$ cat src/rtl/pe_mac_accum_if.sv
// Operand join channels (filter, ifmap) and psum output channel of the PE MAC stage.
interface pe_mac_accum_if #(
    parameter int unsigned WIDTH     = 8,
    parameter int unsigned ACC_WIDTH = 20
);
    logic                 filt_valid;
    logic                 filt_ready;
    logic [WIDTH-1:0]     filt_data;
    logic                 ifmap_valid;
    logic                 ifmap_ready;
    logic [WIDTH-1:0]     ifmap_data;
    logic                 psum_valid;
    logic                 psum_ready;
    logic [ACC_WIDTH-1:0] psum_data;

    modport master (
        output filt_valid, filt_data, ifmap_valid, ifmap_data, psum_ready,
        input  filt_ready, ifmap_ready, psum_valid, psum_data
    );

    modport slave (
        input  filt_valid, filt_data, ifmap_valid, ifmap_data, psum_ready,
        output filt_ready, ifmap_ready, psum_valid, psum_data
    );
endinterface

$ cat src/rtl/pe_mac_accum.sv
// Joins filter/ifmap operands, accumulates NUM_MAC unsigned products, emits one psum.
// Optional macro PE_MAC_SAT_EN: saturating accumulation instead of modulo wrap.
module pe_mac_accum #(
    parameter int unsigned WIDTH     = 8,
    parameter int unsigned ACC_WIDTH = 20,
    parameter int unsigned NUM_MAC   = 5
) (
    input  logic          clk,
    input  logic          rst_n,
    pe_mac_accum_if.slave bus,
    output logic          busy
);
    localparam int unsigned CNT_W  = $clog2(NUM_MAC + 1);
    localparam int unsigned PROD_W = 2 * WIDTH;

    typedef enum logic {ST_ACC = 1'b0, ST_OUT = 1'b1} state_t;

    state_t               r_state;
    state_t               w_state_nxt;
    logic [ACC_WIDTH-1:0] r_acc;
    logic [ACC_WIDTH-1:0] w_acc_nxt;
    logic [CNT_W-1:0]     r_count;
    logic                 r_psum_valid;
    logic [ACC_WIDTH-1:0] r_psum_data;
    logic [PROD_W-1:0]    w_prod;
    logic                 w_join;
    logic                 w_last;
    logic                 w_psum_hs;
    logic                 w_filt_ready;
    logic                 w_ifmap_ready;

    assign w_join    = (r_state == ST_ACC) && bus.filt_valid && bus.ifmap_valid;
    assign w_last    = (r_count == CNT_W'(NUM_MAC - 1));
    assign w_psum_hs = r_psum_valid && bus.psum_ready;
    assign w_prod    = PROD_W'(bus.filt_data) * PROD_W'(bus.ifmap_data);

`ifdef PE_MAC_SAT_EN
    // Carry out of the widened sum clamps the accumulator to all-ones.
    logic [ACC_WIDTH:0] w_sum;
    assign w_sum     = {1'b0, r_acc} + (ACC_WIDTH + 1)'(w_prod);
    assign w_acc_nxt = w_sum[ACC_WIDTH] ? {ACC_WIDTH{1'b1}} : w_sum[ACC_WIDTH-1:0];
`else
    assign w_acc_nxt = r_acc + ACC_WIDTH'(w_prod);
`endif

    // State register
    always_ff @(posedge clk) begin
        if (!rst_n) begin
            r_state <= ST_ACC;
        end else begin
            r_state <= w_state_nxt;
        end
    end

    // Next-state logic
    always_comb begin
        w_state_nxt = r_state;
        case (r_state)
            ST_ACC: if (w_join && w_last) w_state_nxt = ST_OUT;
            ST_OUT: if (w_psum_hs)        w_state_nxt = ST_ACC;
            default:                      w_state_nxt = ST_ACC;
        endcase
    end

    // Each ready follows the other channel's valid so both operands move together.
    always_comb begin
        w_filt_ready  = 1'b0;
        w_ifmap_ready = 1'b0;
        if (r_state == ST_ACC) begin
            w_filt_ready  = bus.ifmap_valid;
            w_ifmap_ready = bus.filt_valid;
        end
    end

    // Accumulator, product counter and psum output registers
    always_ff @(posedge clk) begin
        if (!rst_n) begin
            r_acc        <= '0;
            r_count      <= '0;
            r_psum_valid <= 1'b0;
            r_psum_data  <= '0;
        end else if (w_join) begin
            r_acc   <= w_acc_nxt;
            r_count <= r_count + CNT_W'(1);
            if (w_last) begin
                r_psum_valid <= 1'b1;
                r_psum_data  <= w_acc_nxt;
            end
        end else if (w_psum_hs) begin
            r_acc        <= '0;
            r_count      <= '0;
            r_psum_valid <= 1'b0;
        end
    end

    assign bus.filt_ready  = w_filt_ready;
    assign bus.ifmap_ready = w_ifmap_ready;
    assign bus.psum_valid  = r_psum_valid;
    assign bus.psum_data   = r_psum_data;
    assign busy            = (r_count != '0) || r_psum_valid;
endmodule
$ cat src/flat_wrapper.sv
// flat-port wrapper written by rule: the top's interface ports become plain ports
module pe_mac_accum_flat 
#(
    parameter int unsigned WIDTH     = 8,
    parameter int unsigned ACC_WIDTH = 20,
    parameter int unsigned NUM_MAC   = 5
)
  (clk, rst_n, busy, bus_filt_valid, bus_filt_data, bus_ifmap_valid, bus_ifmap_data, bus_psum_ready, bus_filt_ready, bus_ifmap_ready, bus_psum_valid, bus_psum_data);
  pe_mac_accum_if #(.WIDTH(WIDTH), .ACC_WIDTH(ACC_WIDTH)) bus_i ();
  input  logic clk;
  input  logic rst_n;
  output logic busy;
  input wire logic [$bits(bus_i.filt_valid)-1:0] bus_filt_valid;
  input wire logic [$bits(bus_i.filt_data)-1:0] bus_filt_data;
  input wire logic [$bits(bus_i.ifmap_valid)-1:0] bus_ifmap_valid;
  input wire logic [$bits(bus_i.ifmap_data)-1:0] bus_ifmap_data;
  input wire logic [$bits(bus_i.psum_ready)-1:0] bus_psum_ready;
  output wire logic [$bits(bus_i.filt_ready)-1:0] bus_filt_ready;
  output wire logic [$bits(bus_i.ifmap_ready)-1:0] bus_ifmap_ready;
  output wire logic [$bits(bus_i.psum_valid)-1:0] bus_psum_valid;
  output wire logic [$bits(bus_i.psum_data)-1:0] bus_psum_data;
  assign bus_i.filt_valid = bus_filt_valid;
  assign bus_i.filt_data = bus_filt_data;
  assign bus_i.ifmap_valid = bus_ifmap_valid;
  assign bus_i.ifmap_data = bus_ifmap_data;
  assign bus_i.psum_ready = bus_psum_ready;
  assign bus_filt_ready = bus_i.filt_ready;
  assign bus_ifmap_ready = bus_i.ifmap_ready;
  assign bus_psum_valid = bus_i.psum_valid;
  assign bus_psum_data = bus_i.psum_data;
  pe_mac_accum #(.WIDTH(WIDTH), .ACC_WIDTH(ACC_WIDTH), .NUM_MAC(NUM_MAC)) u_core (.clk(clk), .rst_n(rst_n), .bus(bus_i), .busy(busy));
endmodule
$ cat config.mk
export PLATFORM = ihp-sg13g2
export DESIGN_NAME = pe_mac_accum_flat
export DESIGN_NICKNAME = d
export VERILOG_FILES = /design/src/rtl/pe_mac_accum_if.sv /design/src/rtl/pe_mac_accum.sv /design/src/flat_wrapper.sv
export SDC_FILE = /design/constraint.sdc
export NUM_CORES = 1
export LEC_CHECK = 0
export ABC_AREA = 1
export BUFFER_PORTS_ARGS = -buffer_cell sg13g2_buf_2
export CORE_MARGIN = 20
export CORE_UTILIZATION = 51
export CTS_BUF_LIST = sg13g2_buf_8
export CTS_CLUSTER_SIZE = 6
export DETAILED_ROUTE_END_ITERATION = 12
export PLACE_DENSITY = 0.78
export SLEW_MARGIN = 30
export SYNTH_ARGS = -nofsm -noshare
export SYNTH_HDL_FRONTEND = slang
export SYNTH_SLANG_ARGS = --single-unit
$ cat constraint.sdc
create_clock -name clk -period 5.68 [get_ports clk]
set_input_delay 0.284 -clock clk [delete_from_list [all_inputs] [get_ports clk]]
set_output_delay 0.284 -clock clk [all_outputs]
set_load 0.01 [all_outputs]
==> run_results.csv, run 1 <==
group,metric,value,unit
status,status,"finished clean",
critical_path,critPathRequiredTime,5730,ps
drt,dr.pass1.iters,4,
drt,drtIter0Drc,177,
power_and_ir_drop,finalPower,1.39,mW
power_and_ir_drop,p_sw,0.501,mW
die,num_io_pins,45,
die,die_h,172,µm
clocking,cts_setup_buffers,0,
drt,drt-vias-per-instance,5.32,
drt,wl,15200,µm
critical_path,cp.arrival,2780,ps
synth,ys_seq_area_share,24.6,%
grt,track_usage,7.01,%
die,rows,34,
synth,avgSynthCellArea,11.6,µm²
critical_path,cp-start-kind,"input pin",
power_and_ir_drop,power_frac_seq,34.7,%
power_and_ir_drop,peakVddDrop,12.4,mV
timing,drv_slew,0,
timing,fin_tns_setup,0,ps
drt,vias,4565,
clocking,clk_latency,170,ps
synth,synth.distinct_cells,28,
placed_design,placed_area,0.00928,mm²
power_and_ir_drop,internal_power,0.887,mW
synth,yosys_warnings,1,
grt,grt_pass1_wl,25000,µm
critical_path,cp-end-kind,"register",
finish,final_area,0.00951,mm²
clocking,cts_tree,"done",
critical_path,critical_path.max_stage_delay,160,ps
critical_path,cpMaxStageDelayCell,"o21ai_1",
worst_hold_path,whs_path_depth,2,
placed_design,dp_cells,846,
synth,synth_comb_area_leader,"simple AND/OR/NAND/NOR gates",
finish,n_antenna_cell,0,
timing,min_period,2740,ps
clocking,h-tree-depth,3,
timing,grt_setup_unrepaired,"false",
finish,syn2layout_area_growth,6.22,%
power_and_ir_drop,p_sw_share,36.1,%
synth,syn-cell-area,0.00895,mm²
clocking,cts_resized,0,
timing,setup_viol,0,
critical_path,cpMostUsedCell,"nand2_2",
synth,synth-simple-area-share,35.9,%
power_and_ir_drop,comb_power_share,51.1,%
drt,drc,0,
clocking,hold_buffers,0,
power_and_ir_drop,pwr_density_cell,146,mW/mm²
synth,yosysTopAreaCellShare,24.6,%
synth,synthXorXnorAreaFrac,15.6,%
die,start_util,52.8,%
critical_path,critical_path_class,"in2reg",
synth,synth-main-ff-cell,"dfrbpq_1",
critical_path,crit_fanout,8,
synth,synth.area.top_cells,"dfrbpq_1, nand2_1, xnor2_1",
synth,yosysMostFrequentCell,"nand2_1",
synth,netlist_instances,771,
finish,final_layout_size_suffix_gt1_share,12.2,%
clocking,cts_buffers,9,
die,dieArea,0.0297,mm²
grt,grt_max_degree,9,
synth,synth_mux_area_share,0,%
placed_design,place_hpwl,13000,µm
synth,synth_common_cells,"nand2_1, inv_1, a21oi_1, xnor2_1, nor2_1",
timing,finalClockSkew,3.28,ps
grt,first_global_vias,4559,
synth,ys_ff_latch,45,
timing,period_share,48.2,%
timing,slew_headroom,86.5,%
grt,antenna_found_initial,0,
clocking,cts_root_buf,"buf_8",
die,core_area,0.0170,mm²
timing,drv_fanout,0,
critical_path,reg2regPathDepth,26,
clocking,clk_path_buf_depth,2,
finish,nets,878,
finish,finalNonFillerCells,858,
synth,synth_top_area_cell,"dfrbpq_1",
power_and_ir_drop,clock_power_share,14.2,%
die,tapCellCount,0,
placed_design,gp_congestion,0.501,
timing,tightest_slew,340,ps
worst_hold_path,hp-class,"reg2reg",
power_and_ir_drop,p_leak,493,nW
drt,wl_per_cell,17.8,µm
timing,max_freq,0.365,GHz
run,maxCapViolations,0,
clocking,clock-sinks,45,
clocking,path_clk_slew,30,ps
critical_path,r2r_setup_slack,3170,ps
drt,antenna_left,0,
grt,grt_overflow_total,0,
timing,finalHoldViolations,0,
synth,synth-compound-area-share,12.6,%
placed_design,port_buffers,44,
die,die_w,172,µm
==> placed cells by master (no fill, tap or decap) <==
master	instances
a21oi_2	4
a21o_1	7
a21oi_1	67
tiehi	45
nor2b_1	21
inv_2	6
nand2_1	189
a22oi_1	8
nor3_1	6
xor2_1	29
xnor2_1	67
buf_2	44
dfrbpq_1	45
nand2_2	39
nor2_2	3
nand3b_1	3
and2_1	4
inv_1	86
o21ai_1	32
buf_1	16
buf_8	9
nand2b_1	20
nor2_1	55
nand4_1	1
nand3_1	49
or2_1	3
==> per-layer routing <==
layer | vias to the layer above | wire (µm) | track usage (%)
Metal1 | 2567 | - | -
Metal2 | 1934 | 8420 | 17.7
Metal3 | 64 | 6380 | 11.1
Metal4 | 0 | 449 | 0
Metal5 | - | 0 | 0
==> worst paths after layout <==
kind	startpoint	endpoint
hold / removal	u_core.bus.psum_data[0]$_SDFFE_PN0P_	u_core.bus.psum_data[0]$_SDFFE_PN0P_
setup reg to reg	u_core.r_acc[4]$_SDFFE_PN0P_	u_core.r_acc[19]$_SDFFE_PN0P_
setup / recovery	bus_ifmap_data[3]	u_core.r_acc[19]$_SDFFE_PN0P_
hold reg to reg	u_core.bus.psum_data[0]$_SDFFE_PN0P_	u_core.bus.psum_data[0]$_SDFFE_PN0P_
==> cell families after synthesis <==
logic type | after synthesis
flip-flops | 45
AND/OR/NAND/NOR | 393
buffers and inverters | 118
other | 1
AO/OA/AOI/OAI | 118
XOR/XNOR | 96
==> registers in the layout (all words and copies together), names as in the netlist <==
| signal | count |
|---|---|
| u_core.r_count | 3 |
| u_core.bus.psum_data | 20 |
| u_core.bus.psum_valid | 1 |
| u_core.r_acc | 20 |
| u_core.r_state | 1 |
==> final cells by class <==
| class | instances | area, µm² |
|---|---|---|
| Tie cell | 45 | 327 |
| Inverter | 89 | 495 |
| Multi-Input combinational cell | 607 | 5740 |
| Sequential cell | 45 | 2200 |
| Timing Repair Buffer | 60 | 515 |
| Fill cell | 1049 | 7460 |
| Clock inverter | 3 | 16.3 |
| Clock buffer | 9 | 212 |
==> power groups by stage <==
| stage | clock (mW) | sequential (mW) | combinational, mW |
|---|---|---|---|
| detailed placement | 0 | 0.486 | 0.702 |
| global route | 0.213 | 0.483 | 0.786 |
| CTS | 0.201 | 0.482 | 0.709 |
| global placement | 0 | 0.486 | 0.691 |
| floorplan | 0 | 0.481 | 0.595 |
| finish | 0.197 | 0.482 | 0.710 |
==> worst max-delay path: cells and delay by family <==
kind / cells / cell delay (ps)
buffers and inverters: 3 / 250
and+or+nand+nor: 25 / 1950
AOI/OAI and AO/OA: 3 / 320
==> per-stage QoR <==
| step | utilization [%] | setup WS [ps] | hold slack (ps) |
|---|---|---|---|
| after floorplan | - | 3170 | 264 |
| after global placement | 54.7 | 2880 | 282 |
| after detailed placement | 54.7 | 2790 | 280 |
| after CTS | 56.0 | 2950 | 290 |
| after global routing | 56.0 | 2610 | 305 |
| final | 56.0 | 2940 | 284 |
Note: power is estimated with default switching activity, not from simulation.
==> run 2: changes to the inputs <==
--- a/config.mk
+++ b/config.mk
@@ -12,7 +12,7 @@
 export CTS_BUF_LIST = sg13g2_buf_8
 export CTS_CLUSTER_SIZE = 6
 export DETAILED_ROUTE_END_ITERATION = 12
-export PLACE_DENSITY = 0.78
+export PLACE_DENSITY = 0.8
 export SLEW_MARGIN = 30
 export SYNTH_ARGS = -nofsm -noshare
 export SYNTH_HDL_FRONTEND = slang
==> constraint.sdc (replaced) <==
create_clock -name clk -period 2.25 [get_ports clk]
set_input_delay 0.1125 -clock clk [delete_from_list [all_inputs] [get_ports clk]]
set_output_delay 0.1125 -clock clk [all_outputs]
set_load 0.01 [all_outputs]
==> run_results.csv, run 2 (synthesized netlist as in run 1, its figures left out) <==
group,metric,value,unit
clocking,cts_buffers,9,
critical_path,regToRegEndpoint,"u_core.r_acc[19]$_SDFFE_PN0P_",
run,maxCapViolations,0,
clocking,path_clk_slew,30,ps
power_and_ir_drop,comb_power_share,62.0,%
clocking,h-tree-depth,3,
finish,utilization,70.1,%
timing,drv_fanout,0,
critical_path,cp.arrival,2600,ps
status,violations,"setup timing",
timing,setup_viol,20,
timing,min_period,2550,ps
critical_path,cp-end-kind,"register",
power_and_ir_drop,clock_power_share,11.1,%
power_and_ir_drop,power_frac_seq,26.9,%
finish,n_antenna_cell,0,
die,dieArea,0.0297,mm²
timing,tightest_slew,639,ps
die,tapCellCount,0,
timing,grt_setup_unrepaired,"true",
grt,first_global_vias,5468,
timing,max_freq,0.392,GHz
worst_hold_path,whs_path_depth,3,
finish,syn2layout_area_growth,32.9,%
clocking,hold_buffers,0,
finish,final_layout_size_suffix_gt1_share,16.5,%
power_and_ir_drop,p_sw_share,37.2,%
finish,nets,1128,
finish,regArea,0.00221,mm²
critical_path,reg2reg_from,"u_core.r_acc[7]$_SDFFE_PN0P_",
timing,final.setup.worst_slack,-300,ps
placed_design,port_buffers,44,
critical_path,r2r_setup_slack,-240,ps
clocking,cts_root_buf,"buf_8",
placed_design,place_hpwl,14300,µm
grt,grt_overflow_total,0,
worst_hold_path,min_from,"rst_n",
status,status,"finished, violations left",
drt,antenna_left,0,
drt,drt-vias-per-instance,5.20,
placed_design,dp_cells,1034,
grt,grt_pass1_wl,31600,µm
clocking,clk_path_buf_depth,2,
timing,period_share,113,%
finish,finalNonFillerCells,1108,
critical_path,critical_path_class,"in2reg",
power_and_ir_drop,p_leak,389,nW
die,start_util,52.8,%
die,core_area,0.0170,mm²
clocking,clock-sinks,45,
grt,grt_max_degree,9,
finish,multi_input_area,0.00597,mm²
clocking,clk_latency,170,ps
drt,drc,0,
critical_path,critPathRequiredTime,2300,ps
clocking,cts_tree,"done",
critical_path,crit_fanout,7,
drt,vias,5765,
die,num_io_pins,45,
die,die_w,172,µm
die,die_h,172,µm
drt,drtIter0Drc,385,
grt,antenna_found_initial,0,
finish,nFillCells,854,
power_and_ir_drop,p_sw,1.68,mW
drt,wl_per_cell,17.6,µm
power_and_ir_drop,pwr_density_cell,379,mW/mm²
drt,dr.pass1.iters,4,
drt,wl,19600,µm
worst_hold_path,whs_endpoint,"u_core.r_acc[17]$_SDFFE_PN0P_",
timing,finalClockSkew,2.99,ps
die,rows,34,
placed_design,gp_congestion,0.504,
finish,final_common_cell,"buf_1",
worst_hold_path,hp-class,"in2reg",
timing,slew_headroom,74.5,%
timing,finalHoldViolations,0,
critical_path,reg2regPathDepth,24,
power_and_ir_drop,peakVddDrop,15.5,mV
finish,layout_common_cells,"buf_1, nand2_1, inv_1",
critical_path,cp-start-kind,"input pin",
grt,track_usage,8.90,%
power_and_ir_drop,internal_power,2.84,mW
timing,drv_slew,0,
==> run 2: cell count changes in the layout (fill, tap and decap cells not counted), sizes merged <==
cell  previous run  this run
buf             69       319
==> run 2: worst max path at each step <==
stage / from / endpoint / slack, ps / depth (start not counted)
global route: bus_ifmap_data[1] / u_core.r_acc[19]$_SDFFE_PN0P_ / -580 / 28
CTS: bus_ifmap_data[6] / u_core.bus.psum_data[18]$_SDFFE_PN0P_ / -70 / 27
detailed placement: bus_filt_data[1] / u_core.r_acc[17]$_SDFFE_PN0P_ / -330 / 23
floorplan: bus_filt_data[5] / u_core.r_acc[17]$_SDFFE_PN0P_ / -80 / 25
finish: bus_ifmap_data[1] / u_core.r_acc[19]$_SDFFE_PN0P_ / -300 / 27
global placement: bus_filt_data[2] / u_core.r_acc[17]$_SDFFE_PN0P_ / -260 / 26
==> run 2: power by group through the flow <==
stage	clock network [mW]	registers [mW]	logic (mW)
2_1_floorplan	0	1.21	1.53
3_3_place_gp	0	1.22	2.12
3_5_place_dp	0	1.22	2.18
4_1_cts	0.504	1.22	2.48
5_1_grt	0.534	1.22	3.05
6_report	0.499	1.22	2.80
==> run 2: cell type report <==
| cell class | instances | area share [%] |
|---|---|---|
| sequential | 45 | 18.6 |
| multi-input combinational | 607 | 50.2 |
| clock inverter | 3 | 0.137 |
| tie | 45 | 2.74 |
| timing repair buffer | 310 | 22.4 |
| clock buffer | 9 | 1.78 |
| inverter | 89 | 4.24 |
==> run 2: through the flow <==
stage	setup TNS (ps)	cell area, µm²	total power [mW]	setup slack [ps]	hold WS [ps]
finish	-3930	11900	4.52	-300	127
detailed placement	-4360	10700	3.40	-332	287
floorplan	-268	9390	2.74	-79.9	264
global route	-8880	11900	4.80	-584	128
CTS	-417	11700	4.20	-71.9	128
global placement	-3120	10700	3.34	-258	279
==> run 2: worst max-delay path, cell delays in order <==
cell     delay, ps
buf_4          100
nand2_2         80
xnor2_1        120
xor2_1         180
xor2_1         180
xnor2_1        150
nand3_1        170
nand2_2         90
buf_1           80
nor2_1          30
a21oi_1        120
nand3_1        130
nand2_2         60
nand2_2         50
nand2_2         50
nand2_2         70
nand3_1         90
nand3_1        110
nand2_2         60
nand2_2         60
nand2_2         50
nand4_1        120
nand2_2         80
nand2_2         70
nand2_2         40
nand3_1         60
a21oi_1         80
==> run 2: what timing repair did <==
item	4_1_cts	5_1_grt
endpoints found under the setup margin	14	23
cloned	0	0
gates resized for setup	59	27
pin swaps	69	31
setup buffers	57	11
==> run 2: metal layers <==
| layer | wire, µm | part of all wire (%) | up-vias | GRT usage (%) |
|---|---|---|---|---|
| Metal1 | - | - | 3074 | - |
| Metal2 | 10800 | 55 | 2457 | 24.3 |
| Metal3 | 7280 | 37 | 229 | 12.5 |
| Metal4 | 1420 | 7.3 | 5 | 0.124 |
| Metal5 | 19 | 0.097 | - | 0 |
==> run 3: changes to the inputs <==
--- a/config.mk
+++ b/config.mk
@@ -8,11 +8,11 @@
 export ABC_AREA = 1
 export BUFFER_PORTS_ARGS = -buffer_cell sg13g2_buf_2
 export CORE_MARGIN = 20
-export CORE_UTILIZATION = 51
+export CORE_UTILIZATION = 40
 export CTS_BUF_LIST = sg13g2_buf_8
 export CTS_CLUSTER_SIZE = 6
 export DETAILED_ROUTE_END_ITERATION = 12
-export PLACE_DENSITY = 0.8
+export PLACE_DENSITY = 0.67
 export SLEW_MARGIN = 30
 export SYNTH_ARGS = -nofsm -noshare
 export SYNTH_HDL_FRONTEND = slang
==> run_results.csv, run 3 (synthesized netlist as in run 1, its figures left out) <==
group,metric,value,unit
grt,top_usage_layer,"Metal2",
finish,final_common_cell,"buf_1",
critical_path,critical_path.max_stage_delay,190,ps
critical_path,reg2regPathDepth,25,
clocking,hold_buffers,0,
status,status,"finished, violations left",
drt,wl,18000,µm
power_and_ir_drop,p_leak,644,nW
drt,dr.pass1.iters,4,
timing,grt_setup_unrepaired,"true",
grt,grt_overflow_total,0,
clocking,clk_path_buf_depth,2,
critical_path,r2r_setup_slack,-110,ps
drt,drt-vias-per-instance,4.80,
finish,syn2layout_area_growth,33.8,%
critical_path,regToRegEndpoint,"u_core.r_acc[17]$_SDFFE_PN0P_",
finish,nets,1131,
clocking,clk_latency,170,ps
die,dieArea,0.0359,mm²
clocking,path_clk_slew,30,ps
clocking,clock-sinks,45,
critical_path,cpMostUsedCell,"nand2_2",
grt,antenna_found_initial,0,
timing,finalClockSkew,3.12,ps
critical_path,cp.arrival,2440,ps
critical_path,cp_top_family,"simple AND/OR/NAND/NOR gates",
finish,utilization,55.8,%
timing,period_share,107,%
grt,first_global_vias,5321,
grt,grt_use_metal2,16.9,%
clocking,h-tree-depth,3,
grt,metal3_usage,10.3,%
die,num_io_pins,45,
finish,layout_common_cells,"buf_1, nand2_1, nand2_2",
grt,track_usage,6.61,%
critical_path,cp-end-kind,"register",
timing,drv_slew,0,
grt,grt_max_degree,9,
timing,finalHoldViolations,0,
placed_design,gp_congestion,0.501,
timing,min_period,2400,ps
die,die_w,190,µm
critical_path,critPathRequiredTime,2290,ps
critical_path,crit_fanout,6,
timing,max_freq,0.417,GHz
critical_path,critical_path_class,"in2reg",
run,maxCapViolations,0,
timing,tightest_slew,372,ps
status,violations,"setup timing",
timing,slew_headroom,85.2,%
grt,grt_pass1_wl,29200,µm
power_and_ir_drop,finalPower,4.36,mW
die,core_area,0.0214,mm²
critical_path,cp-start-kind,"input pin",
clocking,cts_buffers,9,
placed_design,port_buffers,44,
worst_hold_path,whs_endpoint,"u_core.r_acc[19]$_SDFFE_PN0P_",
die,rows,38,
drt,drc,0,
drt,wl_per_cell,16.2,µm
critical_path,reg2reg_from,"u_core.r_acc[4]$_SDFFE_PN0P_",
drt,antenna_left,0,
die,start_util,41.7,%
drt,vias,5337,
placed_design,place_hpwl,14500,µm
drt,drtIter0Drc,206,
finish,n_antenna_cell,0,
worst_hold_path,min_from,"rst_n",
critical_path,critPathBufInv,3,
timing,final.setup.worst_slack,-148,ps
finish,final_layout_size_suffix_gt1_share,18.0,%
timing,setup_viol,13,
clocking,cts_tree,"done",
timing,drv_fanout,0,
power_and_ir_drop,peakVddDrop,13.1,mV
power_and_ir_drop,pwr_density_cell,364,mW/mm²
die,tapCellCount,0,
clocking,cts_root_buf,"buf_8",
worst_hold_path,whs_path_depth,3,
grt,grtUsagemetal4,0,%
worst_hold_path,hp-class,"in2reg",
critical_path,cpMaxStageDelayCell,"xor2_1",
die,die_h,190,µm
[run 3: cell count changes in the layout (fill, tap and decap cells not counted), sizes merged]
cell  delta
buf      +3
[run 3: metrics by stage]
| stage | hold WS [ps] | setup TNS, ps | cell area (µm²) | setup slack, ps | cells |
|---|---|---|---|---|---|
| after floorplan | 264 | -268 | 9390 | -79.9 | 815 |
| after global placement | 276 | -4320 | 10800 | -335 | 1049 |
| after detailed placement | 279 | -5320 | 10800 | -404 | 1049 |
| after CTS | 119 | -1030 | 11600 | -122 | 1098 |
| after global routing | 121 | -5070 | 12000 | -400 | 1111 |
| final | 124 | -1070 | 12000 | -148 | 1111 |
[run 3: routing by layer]
| layer | up-vias | wire length [µm] |
|---|---|---|
| Metal1 | 3079 | - |
| Metal2 | 2195 | 10300 |
| Metal3 | 63 | 7280 |
| Metal4 | 0 | 406 |
| Metal5 | - | 0 |
[run 3: area by class of cell]
type,count,area [µm²]
fillers,1323,9470
multi-input cells,607,6010
repair buffers,313,2690
flip-flops and latches,45,2210
inverters,89,504
tie cells,45,327
clock buffers,9,212
clock inverters,3,16.3
[run 3: worst max path at each step]
| stage | from | to | slack [ps] | cells after the start |
|---|---|---|---|---|
| global route | bus_filt_data[2] | u_core.r_acc[17]$_SDFFE_PN0P_ | -400 | 23 |
| detailed placement | bus_filt_data[0] | u_core.r_acc[17]$_SDFFE_PN0P_ | -400 | 29 |
| CTS | bus_ifmap_data[6] | u_core.r_acc[18]$_SDFFE_PN0P_ | -120 | 26 |
| floorplan | bus_filt_data[5] | u_core.r_acc[17]$_SDFFE_PN0P_ | -80 | 25 |
| global placement | bus_filt_data[2] | u_core.r_acc[17]$_SDFFE_PN0P_ | -330 | 23 |
| finish | bus_ifmap_data[7] | u_core.r_acc[17]$_SDFFE_PN0P_ | -150 | 30 |
[run 3: repair_timing]
item / in CTS / in global routing
setup buffers: 39 / 27
gates cloned: 0 / 0
endpoints found under the setup margin: 16 / 21
pin swaps: 49 / 52
resized for setup: 48 / 56
[run 3: report_power, final]
group / total [mW] / internal, mW / switching (mW)
registers: 1.22 / 1.18 / 0.0345
logic: 2.64 / 1.32 / 1.32
clock network: 0.500 / 0.298 / 0.202
[run 3: worst register-to-register path, delay by kind of cell (launching register included)]
family	cells	stage delay (ps)
xor+xnor	1	150
compound gates	4	390
simple gates	20	1470
flops	1	210
